File: config.mk
export PLATFORM = ihp-sg13g2
export DESIGN_NAME = ptw_mem_responder_flat
export DESIGN_NICKNAME = d
export VERILOG_FILES = /design/src/rtl/ptw_pkg.sv /design/src/rtl/ptw_mem_responder_if.sv /design/src/rtl/ptw_pte_cache.sv /design/src/rtl/ptw_mem_responder.sv /design/src/flat_wrapper.sv
export SDC_FILE = /design/constraint.sdc
export NUM_CORES = 1
export LEC_CHECK = 0
export BUFFER_PORTS_ARGS = -buffer_cell sg13g2_buf_2
export CORE_ASPECT_RATIO = 1.75
export CORE_UTILIZATION = 50
export CTS_CLUSTER_DIAMETER = 40
export DETAILED_ROUTE_END_ITERATION = 16
export PLACE_DENSITY = 0.72
export SLEW_MARGIN = 20
export SYNTH_ARGS = -nofsm -noshare
export SYNTH_HDL_FRONTEND = slang
export SYNTH_SLANG_ARGS = --single-unit
File: constraint.sdc
create_clock -name clk -period 6.2 [get_ports clk]
set_input_delay 0.62 -clock clk [delete_from_list [all_inputs] [get_ports clk]]
set_output_delay 0.62 -clock clk [all_outputs]
set_load 0.01 [all_outputs]
File: src/rtl/ptw_pkg.sv
// Shared types and constants for the page-table-walker memory responder.
package ptw_pkg;
  typedef logic [63:0] pte_t;

  localparam logic [2:0] MSIZE8 = 3'b011;

  typedef enum logic [1:0] {IDLE, BUS, RESP} resp_state_t;

  localparam int PTE_V = 0;
  localparam int PTE_R = 1;
  localparam int PTE_W = 2;
  localparam int PTE_X = 3;
endpackage

File: src/rtl/ptw_mem_responder_if.sv
// Walker-side request/response and walker data-bus read port, bundled together.
interface ptw_mem_responder_if;
  logic        mem_req;
  logic [63:0] mem_addr;
  logic [63:0] pte;
  logic        pte_valid;
  logic        flush;
  logic        bus_valid;
  logic [63:0] bus_addr;
  logic [2:0]  bus_size;
  logic        bus_data_ok;
  logic [63:0] bus_data;

  modport slave (
    input  mem_req, mem_addr, flush, bus_data_ok, bus_data,
    output pte, pte_valid, bus_valid, bus_addr, bus_size
  );

  modport master (
    output mem_req, mem_addr, flush, bus_data_ok, bus_data,
    input  pte, pte_valid, bus_valid, bus_addr, bus_size
  );
endinterface

File: src/rtl/ptw_pte_cache.sv
// Small fully-associative PTE cache: parallel tag compare, round-robin fill.
module ptw_pte_cache
  import ptw_pkg::*;
#(
  parameter int ENTRIES = 4,
  parameter int TAG_W   = 61
) (
  input  logic             clk,
  input  logic             reset,
  input  logic             flush,
  input  logic [TAG_W-1:0] lookup_tag,
  output logic             hit,
  output pte_t             hit_data,
  input  logic             fill_en,
  input  logic [TAG_W-1:0] fill_tag,
  input  pte_t             fill_data
);
  localparam int PW = $clog2(ENTRIES);

  logic [ENTRIES-1:0]            valid;
  logic [ENTRIES-1:0][TAG_W-1:0] tags;
  logic [ENTRIES-1:0][63:0]      data;
  logic [ENTRIES-1:0]            hit_vec;
  logic [PW-1:0]                 ptr;

  for (genvar gi = 0; gi < ENTRIES; gi++) begin : g_cmp
    assign hit_vec[gi] = valid[gi] && (tags[gi] == lookup_tag);
  end

  // Fills only happen on a miss, so at most one hit_vec bit is set.
  always_comb begin
    hit_data = '0;
    for (int i = 0; i < ENTRIES; i++)
      if (hit_vec[i]) hit_data = hit_data | data[i];
  end

  assign hit = |hit_vec;

  always_ff @(posedge clk or posedge reset) begin
    if (reset) begin
      valid <= '0;
      ptr   <= '0;
    end else if (flush) begin
      valid <= '0;
    end else if (fill_en) begin
      valid[ptr] <= 1'b1;
      ptr        <= ptr + 1'b1;
    end
  end

  always_ff @(posedge clk) begin
    if (fill_en && !flush) begin
      tags[ptr] <= fill_tag;
      data[ptr] <= fill_data;
    end
  end
endmodule

File: src/rtl/ptw_mem_responder.sv
// Serves walker PTE reads from the PTE cache, or via an 8-byte dbus read on a miss.
module ptw_mem_responder
  import ptw_pkg::*;
#(
  parameter int ENTRIES = 4,
  parameter int TAG_W   = 61
) (
  input  logic               clk,
  input  logic               reset,
  ptw_mem_responder_if.slave io
);
  resp_state_t state;
  logic        live;
  logic        flushed;
  logic        hit;
  pte_t        hit_data;
  logic        fill_en;
  logic        live_now;

  assign live_now = live && io.mem_req;
  assign fill_en  = (state == BUS) && io.bus_data_ok && io.bus_data[PTE_V]
                    && !flushed && !io.flush;
  assign io.bus_size = MSIZE8;

  ptw_pte_cache #(.ENTRIES(ENTRIES), .TAG_W(TAG_W)) u_cache (
    .clk        (clk),
    .reset      (reset),
    .flush      (io.flush),
    .lookup_tag (io.mem_addr[63 -: TAG_W]),
    .hit        (hit),
    .hit_data   (hit_data),
    .fill_en    (fill_en),
    .fill_tag   (io.bus_addr[63 -: TAG_W]),
    .fill_data  (io.bus_data)
  );

  always_ff @(posedge clk or posedge reset) begin
    if (reset) begin
      state        <= IDLE;
      io.pte       <= '0;
      io.pte_valid <= 1'b0;
      io.bus_valid <= 1'b0;
      io.bus_addr  <= '0;
      live         <= 1'b0;
      flushed      <= 1'b0;
    end else begin
      case (state)
        IDLE: begin
          io.pte_valid <= 1'b0;
          if (io.mem_req) begin
            if (hit) begin
              io.pte       <= hit_data;
              io.pte_valid <= 1'b1;
              state        <= RESP;
            end else begin
              io.bus_addr  <= {io.mem_addr[63:3], 3'b000};
              io.bus_valid <= 1'b1;
              live         <= 1'b1;
              flushed      <= 1'b0;
              state        <= BUS;
            end
          end
        end
        BUS: begin
          // The read always runs to completion; a dropped request just suppresses the pulse.
          live    <= live_now;
          flushed <= flushed || io.flush;
          if (io.bus_data_ok) begin
            io.pte       <= io.bus_data;
            io.bus_valid <= 1'b0;
            io.pte_valid <= live_now;
            state        <= live_now ? RESP : IDLE;
          end
        end
        RESP: begin
          io.pte_valid <= 1'b0;
          state        <= IDLE;
        end
        default: begin
          io.pte_valid <= 1'b0;
          io.bus_valid <= 1'b0;
          state        <= IDLE;
        end
      endcase
    end
  end
endmodule

File: src/flat_wrapper.sv
// flat-port wrapper written by rule: the top's interface ports become plain ports
module ptw_mem_responder_flat import ptw_pkg::*;
#(
  parameter int ENTRIES = 4,
  parameter int TAG_W   = 61
)
  (clk, reset, io_mem_req, io_mem_addr, io_flush, io_bus_data_ok, io_bus_data, io_pte, io_pte_valid, io_bus_valid, io_bus_addr, io_bus_size);
  ptw_mem_responder_if io_i ();
  input  logic clk;
  input  logic reset;
  input wire logic [$bits(io_i.mem_req)-1:0] io_mem_req;
  input wire logic [$bits(io_i.mem_addr)-1:0] io_mem_addr;
  input wire logic [$bits(io_i.flush)-1:0] io_flush;
  input wire logic [$bits(io_i.bus_data_ok)-1:0] io_bus_data_ok;
  input wire logic [$bits(io_i.bus_data)-1:0] io_bus_data;
  output wire logic [$bits(io_i.pte)-1:0] io_pte;
  output wire logic [$bits(io_i.pte_valid)-1:0] io_pte_valid;
  output wire logic [$bits(io_i.bus_valid)-1:0] io_bus_valid;
  output wire logic [$bits(io_i.bus_addr)-1:0] io_bus_addr;
  output wire logic [$bits(io_i.bus_size)-1:0] io_bus_size;
  assign io_i.mem_req = io_mem_req;
  assign io_i.mem_addr = io_mem_addr;
  assign io_i.flush = io_flush;
  assign io_i.bus_data_ok = io_bus_data_ok;
  assign io_i.bus_data = io_bus_data;
  assign io_pte = io_i.pte;
  assign io_pte_valid = io_i.pte_valid;
  assign io_bus_valid = io_i.bus_valid;
  assign io_bus_addr = io_i.bus_addr;
  assign io_bus_size = io_i.bus_size;
  ptw_mem_responder #(.ENTRIES(ENTRIES), .TAG_W(TAG_W)) u_core (.clk(clk), .reset(reset), .io(io_i));
endmodule
Word level (Yosys, flattened, before mapping):

Cells that the tools add are included.

* input bits: 133
* register bits: 637
* logic and storage cells: 96

* mux-type cells: 35
* bitwise operators: 7
* equal/unequal tests: 10
* $add $sub $neg: 1
* magnitude comparators: 2
* reduce and logical (&&, ||, !) cells: 24

Operator list (number)
* 64-bit two-way mux: 8
* 256-bit bitwise mux: 1
* 244-bit bitwise mux: 1
* 61-bit equality test: 4
* 64-bit OR: 3
* 64-bit demux with 2-bit select: 1
* 64-bit one-hot mux with 2 select lines: 1
* 61-bit demux with 2-bit select: 1
* 61-bit two-way mux: 1
* 1-bit logical AND: 11
* 1-bit two-way mux: 9
* 2-bit two-way mux: 4
* 4-bit two-way mux: 2
* 4-bit AND reduction: 2
* 2-bit != test, second input constant: 3
* 1-bit one-hot mux with 2 select lines: 3
* 3-bit AND reduction: 2
* 4-bit OR: 1
* 2-bit one-hot mux with 2 select lines: 1
* 2-bit AND reduction: 2
* 2-bit nonzero test: 2
* 4-bit OR reduction: 1
* 2-bit by 3-bit < comparator with 1-bit output, second input constant: 1
* 1-bit inverter: 3
* other kinds (10): 11

Depth between registers and ports, before layout:

Gate-level depths: netlist of run 1.

* depth in word-level cells: 12
* mapped depth: 11

Cells and area by module:

From an unflattened synthesis of run 1, not the netlist that was laid out.

* cell total of the unflattened synthesis: 2472
* area, all modules: 56235.4 um^2

By module, submodules not included
* ptw_pte_cache: instances 1, area each 45234.7 um^2, cells an instance 2091
* ptw_mem_responder: instances 1, area each 11000.7 um^2, cells an instance 381

Least setup slack after synthesis of run 1:

Ideal clock, no wire load.

* path type: in2reg
* start point: input port io_mem_addr[55]
* end point: register u_core.io.pte[0] (netlist name)
* cell stages on the path: 11
* slack: 4.123 ns
* path buffers: 3
* arrival: 1.956 ns
* setup time: 0.122 ns
* cell sequence: buf_8 > xor2_1 > nor4_2 > nand4_1 > nor4_2 > a22oi_1 > a21o_1 > a21oi_2 > buf_16 > buf_16 > mux2_1

* cells in the longest elaborated chain, start to end: 12
* elaborated cells on any way between the ends: 21
* classes of those cells: eq/ne (5); mux (7); bitwise (3); reduce/logical (6)

Ends and longest elaborated chain
* from (decl): RTL line flat_wrapper.sv:12 `input wire logic [$bits(io_i.mem_addr)-1:0] io_mem_addr;`
* 61-bit equality test: RTL line ptw_pte_cache.sv:27 `assign hit_vec[gi] = valid[gi] && (tags[gi] == lookup_tag);`
* 1-bit logical AND: RTL line ptw_pte_cache.sv:27
* 64-bit two-way mux: RTL line ptw_pte_cache.sv:34 `if (hit_vec[i]) hit_data = hit_data | data[i];`
* 64-bit OR: RTL line ptw_pte_cache.sv:34
* 64-bit two-way mux: RTL line ptw_pte_cache.sv:34
* 64-bit OR: RTL line ptw_pte_cache.sv:34
* 64-bit two-way mux: RTL line ptw_pte_cache.sv:34
* 64-bit OR: RTL line ptw_pte_cache.sv:34
* 64-bit two-way mux: RTL line ptw_pte_cache.sv:34
* 64-bit two-way mux: RTL line ptw_mem_responder.sv:51 `if (hit) begin`
* 64-bit two-way mux: RTL line ptw_mem_responder.sv:50 `if (io.mem_req) begin`
* 64-bit one-hot mux with 2 select lines: RTL line ptw_mem_responder.sv:47 `case (state)`

Several ways; a longest one is shown, not always the timed one. The select of a mux whose other input is x is not followed.
A chain may end at the register's enable or synchronous reset.

Worst setup path after layout of run 1:

* start point: input port io_mem_addr[13]
* end point: register u_core.io.bus_addr[50] (netlist name)

* cells in the longest elaborated chain, start to end: 5
* elaborated cells on any way between the ends: 11
* classes of those cells: eq/ne (4); bitwise (1); reduce/logical (6)

Ends and longest elaborated chain
* 61-bit equality test: RTL line ptw_pte_cache.sv:27
* 1-bit logical AND: RTL line ptw_pte_cache.sv:27
* 4-bit OR reduction *: RTL line ptw_pte_cache.sv:37 `assign hit = |hit_vec;`
* 1-bit inverter (no line) *
* 3-bit AND reduction (no line) *

Every way passes the cells marked *; elsewhere a longest branch is shown, timed or not.

==> results of run 1 <==
==> cell families after synthesis <==
kind of cell,after synthesis,share of synthesized area (%)
flip-flops,637,54.71
XOR/XNOR,168,4.275
buffers and inverters,387,8.407
other,2,0.02545
AO/OA/AOI/OAI,56,1.090
multiplexers,679,21.60
AND/OR/NAND/NOR,558,9.893
==> layer usage <==
| metal | vias up | GRT usage, % | part of all wire (%) |
|---|---|---|---|
| Metal4 | 16 | 2.178 | 7.9 |
| Metal5 | - | 0 | 0.018 |
| Metal1 | 10250 | - | - |
| Metal3 | 752 | 14.95 | 37 |
| Metal2 | 9790 | 30.44 | 55 |
==> flip-flops by register name, indices dropped and copies added (netlist names) <==
signal,cells
u_core.u_cache.data,256
u_core.u_cache.tags,244
u_core.io.pte,64
u_core.io.bus_addr,61
u_core.u_cache.valid,4
u_core.state,2
u_core.u_cache.ptr,2
u_core.flushed,1
u_core.io.bus_valid,1
u_core.io.pte_valid,1
u_core.live,1
==> layout by cell type (no fill, tap or decap), types with 14 or more instances in the layout <==
master	n
nand4_1	88
buf_1	213
inv_2	14
tiehi	502
buf_2	256
xnor2_1	20
buf_16	137
inv_1	71
mux2_1	679
nand3_1	259
o21ai_1	15
nor2b_1	94
dfrbpq_1	637
a22oi_1	22
nor4_2	30
nor4_1	35
nand2_1	23
xor2_1	148
==> worst reg2reg max path, stage delays in order (launching register included) <==
cell and delay [ns]:
dfrbpq_1 0.19, xor2_1 0.18, nor4_2 0.25, nand4_1 0.30, nor4_2 0.59, a22oi_1 0.17
nand2_2 0.12, or3_2 0.21, buf_1 0.20, buf_1 0.23, buf_1 0.27, buf_1 0.26
mux2_1 0.22
==> area by class of cell <==
type                            count  area [sq um]
Inverter                           54         295.7
Tie cell                          506          3672
Multi-Input combinational cell   1461         21020
Fill cell                        5427         45920
Timing Repair Buffer              469          3868
Clock inverter                     35         235.9
Clock buffer                      149          6497
Sequential cell                   637         31210
==> worst max-delay path by stage <==
| stage | from | endpoint | depth (start not counted) |
|---|---|---|---|
| 2_1_floorplan | reset | u_core.flushed | 1 |
| 3_3_place_gp | io_mem_addr[39] | u_core.io.bus_addr[50] | 13 |
| 3_5_place_dp | io_mem_addr[39] | u_core.io.bus_addr[50] | 13 |
| 4_1_cts | io_mem_addr[13] | u_core.io.bus_addr[50] | 13 |
| 5_1_grt | io_mem_addr[13] | u_core.io.bus_addr[50] | 13 |
| 6_report | io_mem_addr[13] | u_core.io.bus_addr[50] | 13 |
==> power groups by stage <==
stage | clock network, mW | registers, mW | logic (mW)
finish | 4.80 | 8.12 | 1.89
global route | 4.97 | 8.22 | 2.05
CTS | 4.81 | 8.12 | 1.91
detailed placement | 0 | 8.15 | 1.88
global placement | 0 | 8.09 | 1.85
floorplan | 0 | 7.88 | 1.42
==> through the flow <==
stage,instance area [sq um],total power [mW]
after detailed placement,60070,10.04
final,66800,14.81
after global routing,66800,15.24
after floorplan,60700,9.306
after CTS,66800,14.84
after global placement,60070,9.940
==> impl_metrics.csv, run 1 <==
group,metric,value,unit
timing,min_period,3.538,ns
timing,rsz0062_at_grt,"false",
power,irDropWorstVdd,3.693,mV
timing,fin_skew,0.01315,ns
grt,gr-total-overflow,0,
synthesis,synth.most_common_cell,"mux2_1",
clocking,insertion_delay,0.35,ns
clocking,hold_buffers,0,
placement,dp_hpwl,97650,microns
routing,wl_metal3,46100,microns
critical_path,r2r_end,"u_core.io.bus_addr[50]",
routing,wl_metal4,9794,microns
final_layout,fin_util,59.26,%
timing,hold_ws,0.2841,ns
min_path,hold_depth,1,
placement,pre_cts_ws,2.384,ns
placement,dp_cells,3127,
synthesis,ys_seq_area_share,54.71,%
routing,wl_per_cell,37.31,microns
clocking,clk_pin_slew,0.02,ns
critical_path,crit_path_frequent_cell,"buf_1",
synthesis,yosysWarnings,1,
min_path,hold_start,"u_core.u_cache.data[128]",
synthesis,synth.area.top_cells,"dfrbpq_1 (55%), mux2_1 (22%), nand3_1 (4.1%)",
grt,antenna_found_initial,0,
floorplan,taps,0,
routing,via_per_inst,6.284,
timing,worstMarginPinSlew,0.6222,ns
power,clkPwrFrac,32.4,%
critical_path,path_buf_inv,5,
final_layout,area_delta_synth_final,17.11,%
power,p_comb_share,12.8,%
critical_path,crit_path_top_delay_cell,"nor4_2",
timing,fin_ws,2.662,ns
power,switching_share,19.74,%
timing,drv_fanout,1,
timing,post-route-period-util,57.06,%
run_status,violations,"fanout limit",
power,p_switching,2.924,mW
clocking,ctsResizeCount,0,
min_path,whs_endpoint,"u_core.u_cache.data[128]",
routing,route.detailed.drc,0,
timing,fmax,282.7,MHz
floorplan,start_util,50.60,%
critical_path,setup.worst_path.end_class,"register",
grt,grt_pass1_wl,178900,microns
floorplan,die_w,290.3,microns
critical_path,r2r_setup_slack,2.89,ns
routing,vias,20810,
clocking,clock-sinks,637,
power,pwr-share-seq,54.8,%
run_status,status,"finished, violations left",
synthesis,synth_top_area_share,54.71,%
floorplan,io_pins,266,
routing,dr.pass1.iters,5,
routing,drt-total-wl,123500,microns
critical_path,cp_cell_sequence,"buf_2, xor2_1, nor4_2, nand4_1, nor4_2, a22oi_1, nand2_2, or3_2, buf_1, buf_1, buf_1, buf_1, mux2_1",
critical_path,crit_family,"simple AND/OR/NAND/NOR gates",
critical_path,reg2reg_depth,12,
clocking,postCtsSetupRepairBufs,0,
final_layout,instances_no_fill,3311,
synthesis,netlist_area,0.05704,sq mm
timing,hold_viol,0,
placement,gp_congestion,0.5494,
synthesis,ys_types,35,
grt,grt_max_degree,17,
timing,slew_headroom,75.19,%
timing,setup_violations,0,
critical_path,startpoint_type,"primary input",
critical_path,required,6.42,ns
synthesis,synth_seq_cells,637,
critical_path,crit_path_max_incr_delay,0.59,ns
grt,grt_pass1_vias,21520,
routing,antenna_left,0,
clocking,numCtsBuffers,114,
run,cap_violations,0,
clocking,cts_max_level,4,
power,internal_power,11.88,mW
floorplan,die_area,0.1399,sq mm
floorplan,num_rows,117,
timing,drv_slew,0,
critical_path,crit_fanout,8,
clocking,cts-root-buf,"buf_16",
placement,io_buffers,256,
floorplan,core_area,0.1127,sq mm
min_path,min_path_type,"reg -> reg",
clocking,clock_path_buffers,3,
synthesis,postSynthAreaPerCell,22.93,sq um
grt,grt_usage,11.42,%
final_layout,fin_nets,3376,
clocking,cts_tree,"built",
critical_path,path_class,"in -> reg",
power,powerDensity,221.7,mW/mm^2
critical_path,r2r_start,"u_core.u_cache.tags[132]",
synthesis,syn-instance-count,2487,
critical_path,critPathArrivalTime,3.76,ns
routing,wl_metal2,67630,microns
synthesis,synthTopCellsByCount,"mux2_1 (679), dfrbpq_1 (637), nand3_1 (259)",
final_layout,n_antenna_cell,0,
power,leakagePower,3381,nW
final_layout,drive_gt1_share,13.86,%
synthesis,synth_top_area_cell,"dfrbpq_1",
floorplan,dieHeight,481.8,microns
synthesis,synth_top_flop_cell,"dfrbpq_1",
routing,dr.first_iter.drc_count,1391,
timing,finalSetupTns,0,ns
Note: power is estimated with default switching activity, not from simulation.
==> run 2, diff against run 1 <==
==> constraint.sdc (replaced) <==
create_clock -name clk -period 3.7 [get_ports clk]
set_input_delay 0.37 -clock clk [delete_from_list [all_inputs] [get_ports clk]]
set_output_delay 0.37 -clock clk [all_outputs]
set_load 0.01 [all_outputs]
==> impl_metrics.csv, run 2 (synthesis gave the netlist of run 1 again) <==
group,metric,value,unit
timing,post-route-period-util,76.24,%
routing,wl_metal3,46640,microns
timing,setup_violations,0,
critical_path,required,3.93,ns
final_layout,n_fill_cell,5473,
run_status,status,"finished, violations left",
floorplan,io_pins,266,
critical_path,startpoint_type,"register",
floorplan,die_area,0.1399,sq mm
clocking,clock_path_buffers,3,
power,irDropWorstVdd,5.043,mV
final_layout,largest_register_ffs,256,
critical_path,crit_family,"simple AND/OR/NAND/NOR gates",
final_layout,regMostFlops,"u_core.u_cache.data",
final_layout,finalInstanceArea,0.06698,sq mm
timing,fin_ws,0.8792,ns
routing,dr.pass1.iters,7,
power,powerDensity,371.0,mW/mm^2
run_status,violations,"fanout limit",
critical_path,setup.worst_path.end_class,"register",
grt,grt_pass1_vias,22020,
clocking,cts-root-buf,"buf_16",
clocking,cts_tree,"built",
grt,grt_max_degree,17,
routing,dr.first_iter.drc_count,1411,
timing,min_period,2.821,ns
clocking,postCtsSetupRepairBufs,0,
clocking,clk_pin_slew,0.02,ns
placement,gp_congestion,0.5316,
power,power,24.85,mW
grt,gr-total-overflow,0,
placement,dpl_cell_area,0.06025,sq mm
clocking,hold_buffers,0,
timing,drv_fanout,1,
timing,slew_headroom,73.01,%
grt,grt_usage,11.62,%
timing,fmax,354.5,MHz
min_path,min_path_type,"in -> reg",
placement,dp_cells,3142,
routing,wl_metal2,67630,microns
floorplan,start_util,50.60,%
grt,grt_pass1_wl,181600,microns
power,leakagePower,3362,nW
run,cap_violations,0,
routing,wl_per_cell,37.58,microns
routing,vias,21020,
clocking,insertion_delay,0.35,ns
clocking,ctsResizeCount,0,
critical_path,path_class,"reg -> reg",
timing,hold_viol,0,
final_layout,mostFrequentLayoutCell,"mux2_1",
critical_path,path_buf_inv,4,
routing,via_per_inst,6.313,
routing,route.detailed.drc,0,
timing,rsz0062_at_grt,"false",
critical_path,cp_cell_sequence,"xor2_1, nor4_2, nand4_1, nor4_2, buf_1, buf_1, buf_1, buf_1, nand3_1, nand4_1, mux2_1, mux2_1",
placement,pre_cts_ws,0.5402,ns
critical_path,worstSetupPathDepth,12,
routing,antenna_left,0,
final_layout,drive_gt1_share,14.51,%
grt,antenna_found_initial,0,
timing,drv_slew,0,
critical_path,reg2reg_depth,12,
placement,dp_hpwl,98770,microns
final_layout,fin_nets,3393,
floorplan,taps,0,
routing,wl_metal4,10810,microns
timing,finalSetupTns,0,ns
timing,fin_skew,0.009923,ns
floorplan,num_rows,117,
critical_path,crit_path_max_incr_delay,0.44,ns
timing,worstMarginPinSlew,0.6768,ns
final_layout,reg.largest.list,"u_core.u_cache.data x256, u_core.u_cache.tags x244, u_core.io.pte x64",
floorplan,die_w,290.3,microns
routing,drt-total-wl,125100,microns
routing,highest_layer,"Metal5",
placement,io_buffers,256,
critical_path,crit_path_frequent_cell,"buf_1",
final_layout,area_delta_synth_final,17.42,%
min_path,hold_depth,2,
critical_path,crit_path_top_delay_cell,"nor4_2",
clocking,clock-sinks,637,
critical_path,crit_fanout,8,
floorplan,core_area,0.1127,sq mm
clocking,cts_max_level,4,
clocking,numCtsBuffers,116,
final_layout,n_antenna_cell,0,
critical_path,critPathArrivalTime,3.05,ns
floorplan,dieHeight,481.8,microns
final_layout,final_cell_mix,"mux2_1 (679), dfrbpq_1 (637), tiehi (502)",
final_layout,instances_no_fill,3329,
## run 2: power breakdown
part	internal, mW	switching (mW)
clock	5.61	2.44
sequential	12.5	1.12
combinational	1.81	1.39
## run 2: routing by layer
layer,track usage (%),vias to the layer above
Metal5,0,-
Metal4,2.741,6
Metal3,15.16,758
Metal2,30.53,9963
Metal1,-,10290
## run 2: path summary, 6_finish.rpt
kind,endpoint,slack [ns],start
max,u_core.io.pte[8],0.88,u_core.u_cache.tags[20]
min,u_core.state[0],0.25,io_bus_data_ok
max reg2reg,u_core.io.pte[8],0.88,u_core.u_cache.tags[20]
min reg2reg,u_core.u_cache.data[192],0.28,u_core.u_cache.data[192]
max in group asynchronous,u_core.io.bus_addr[61],2.29,reset
min in group asynchronous,u_core.io.pte[29],0.72,reset
## run 2: cell type report
| class | count | area [sq um] | area share (%) |
|---|---|---|---|
| clock inverter | 39 | 275.8 | 0.4118 |
| timing repair buffer | 484 | 4052 | 6.049 |
| clock buffer | 148 | 6452 | 9.633 |
| sequential | 637 | 31210 | 46.59 |
| inverter | 54 | 295.7 | 0.4416 |
| tie | 506 | 3672 | 5.483 |
| multi-input combinational | 1461 | 21020 | 31.39 |
## run 2: per-stage QoR
stage / hold WS [ns] / utilization, %
floorplan: 0.2630 / -
global placement: 0.2769 / 53.45
detailed placement: 0.2790 / 53.45
CTS: 0.1673 / 59.42
global route: 0.1722 / 59.42
finish: 0.2471 / 59.42
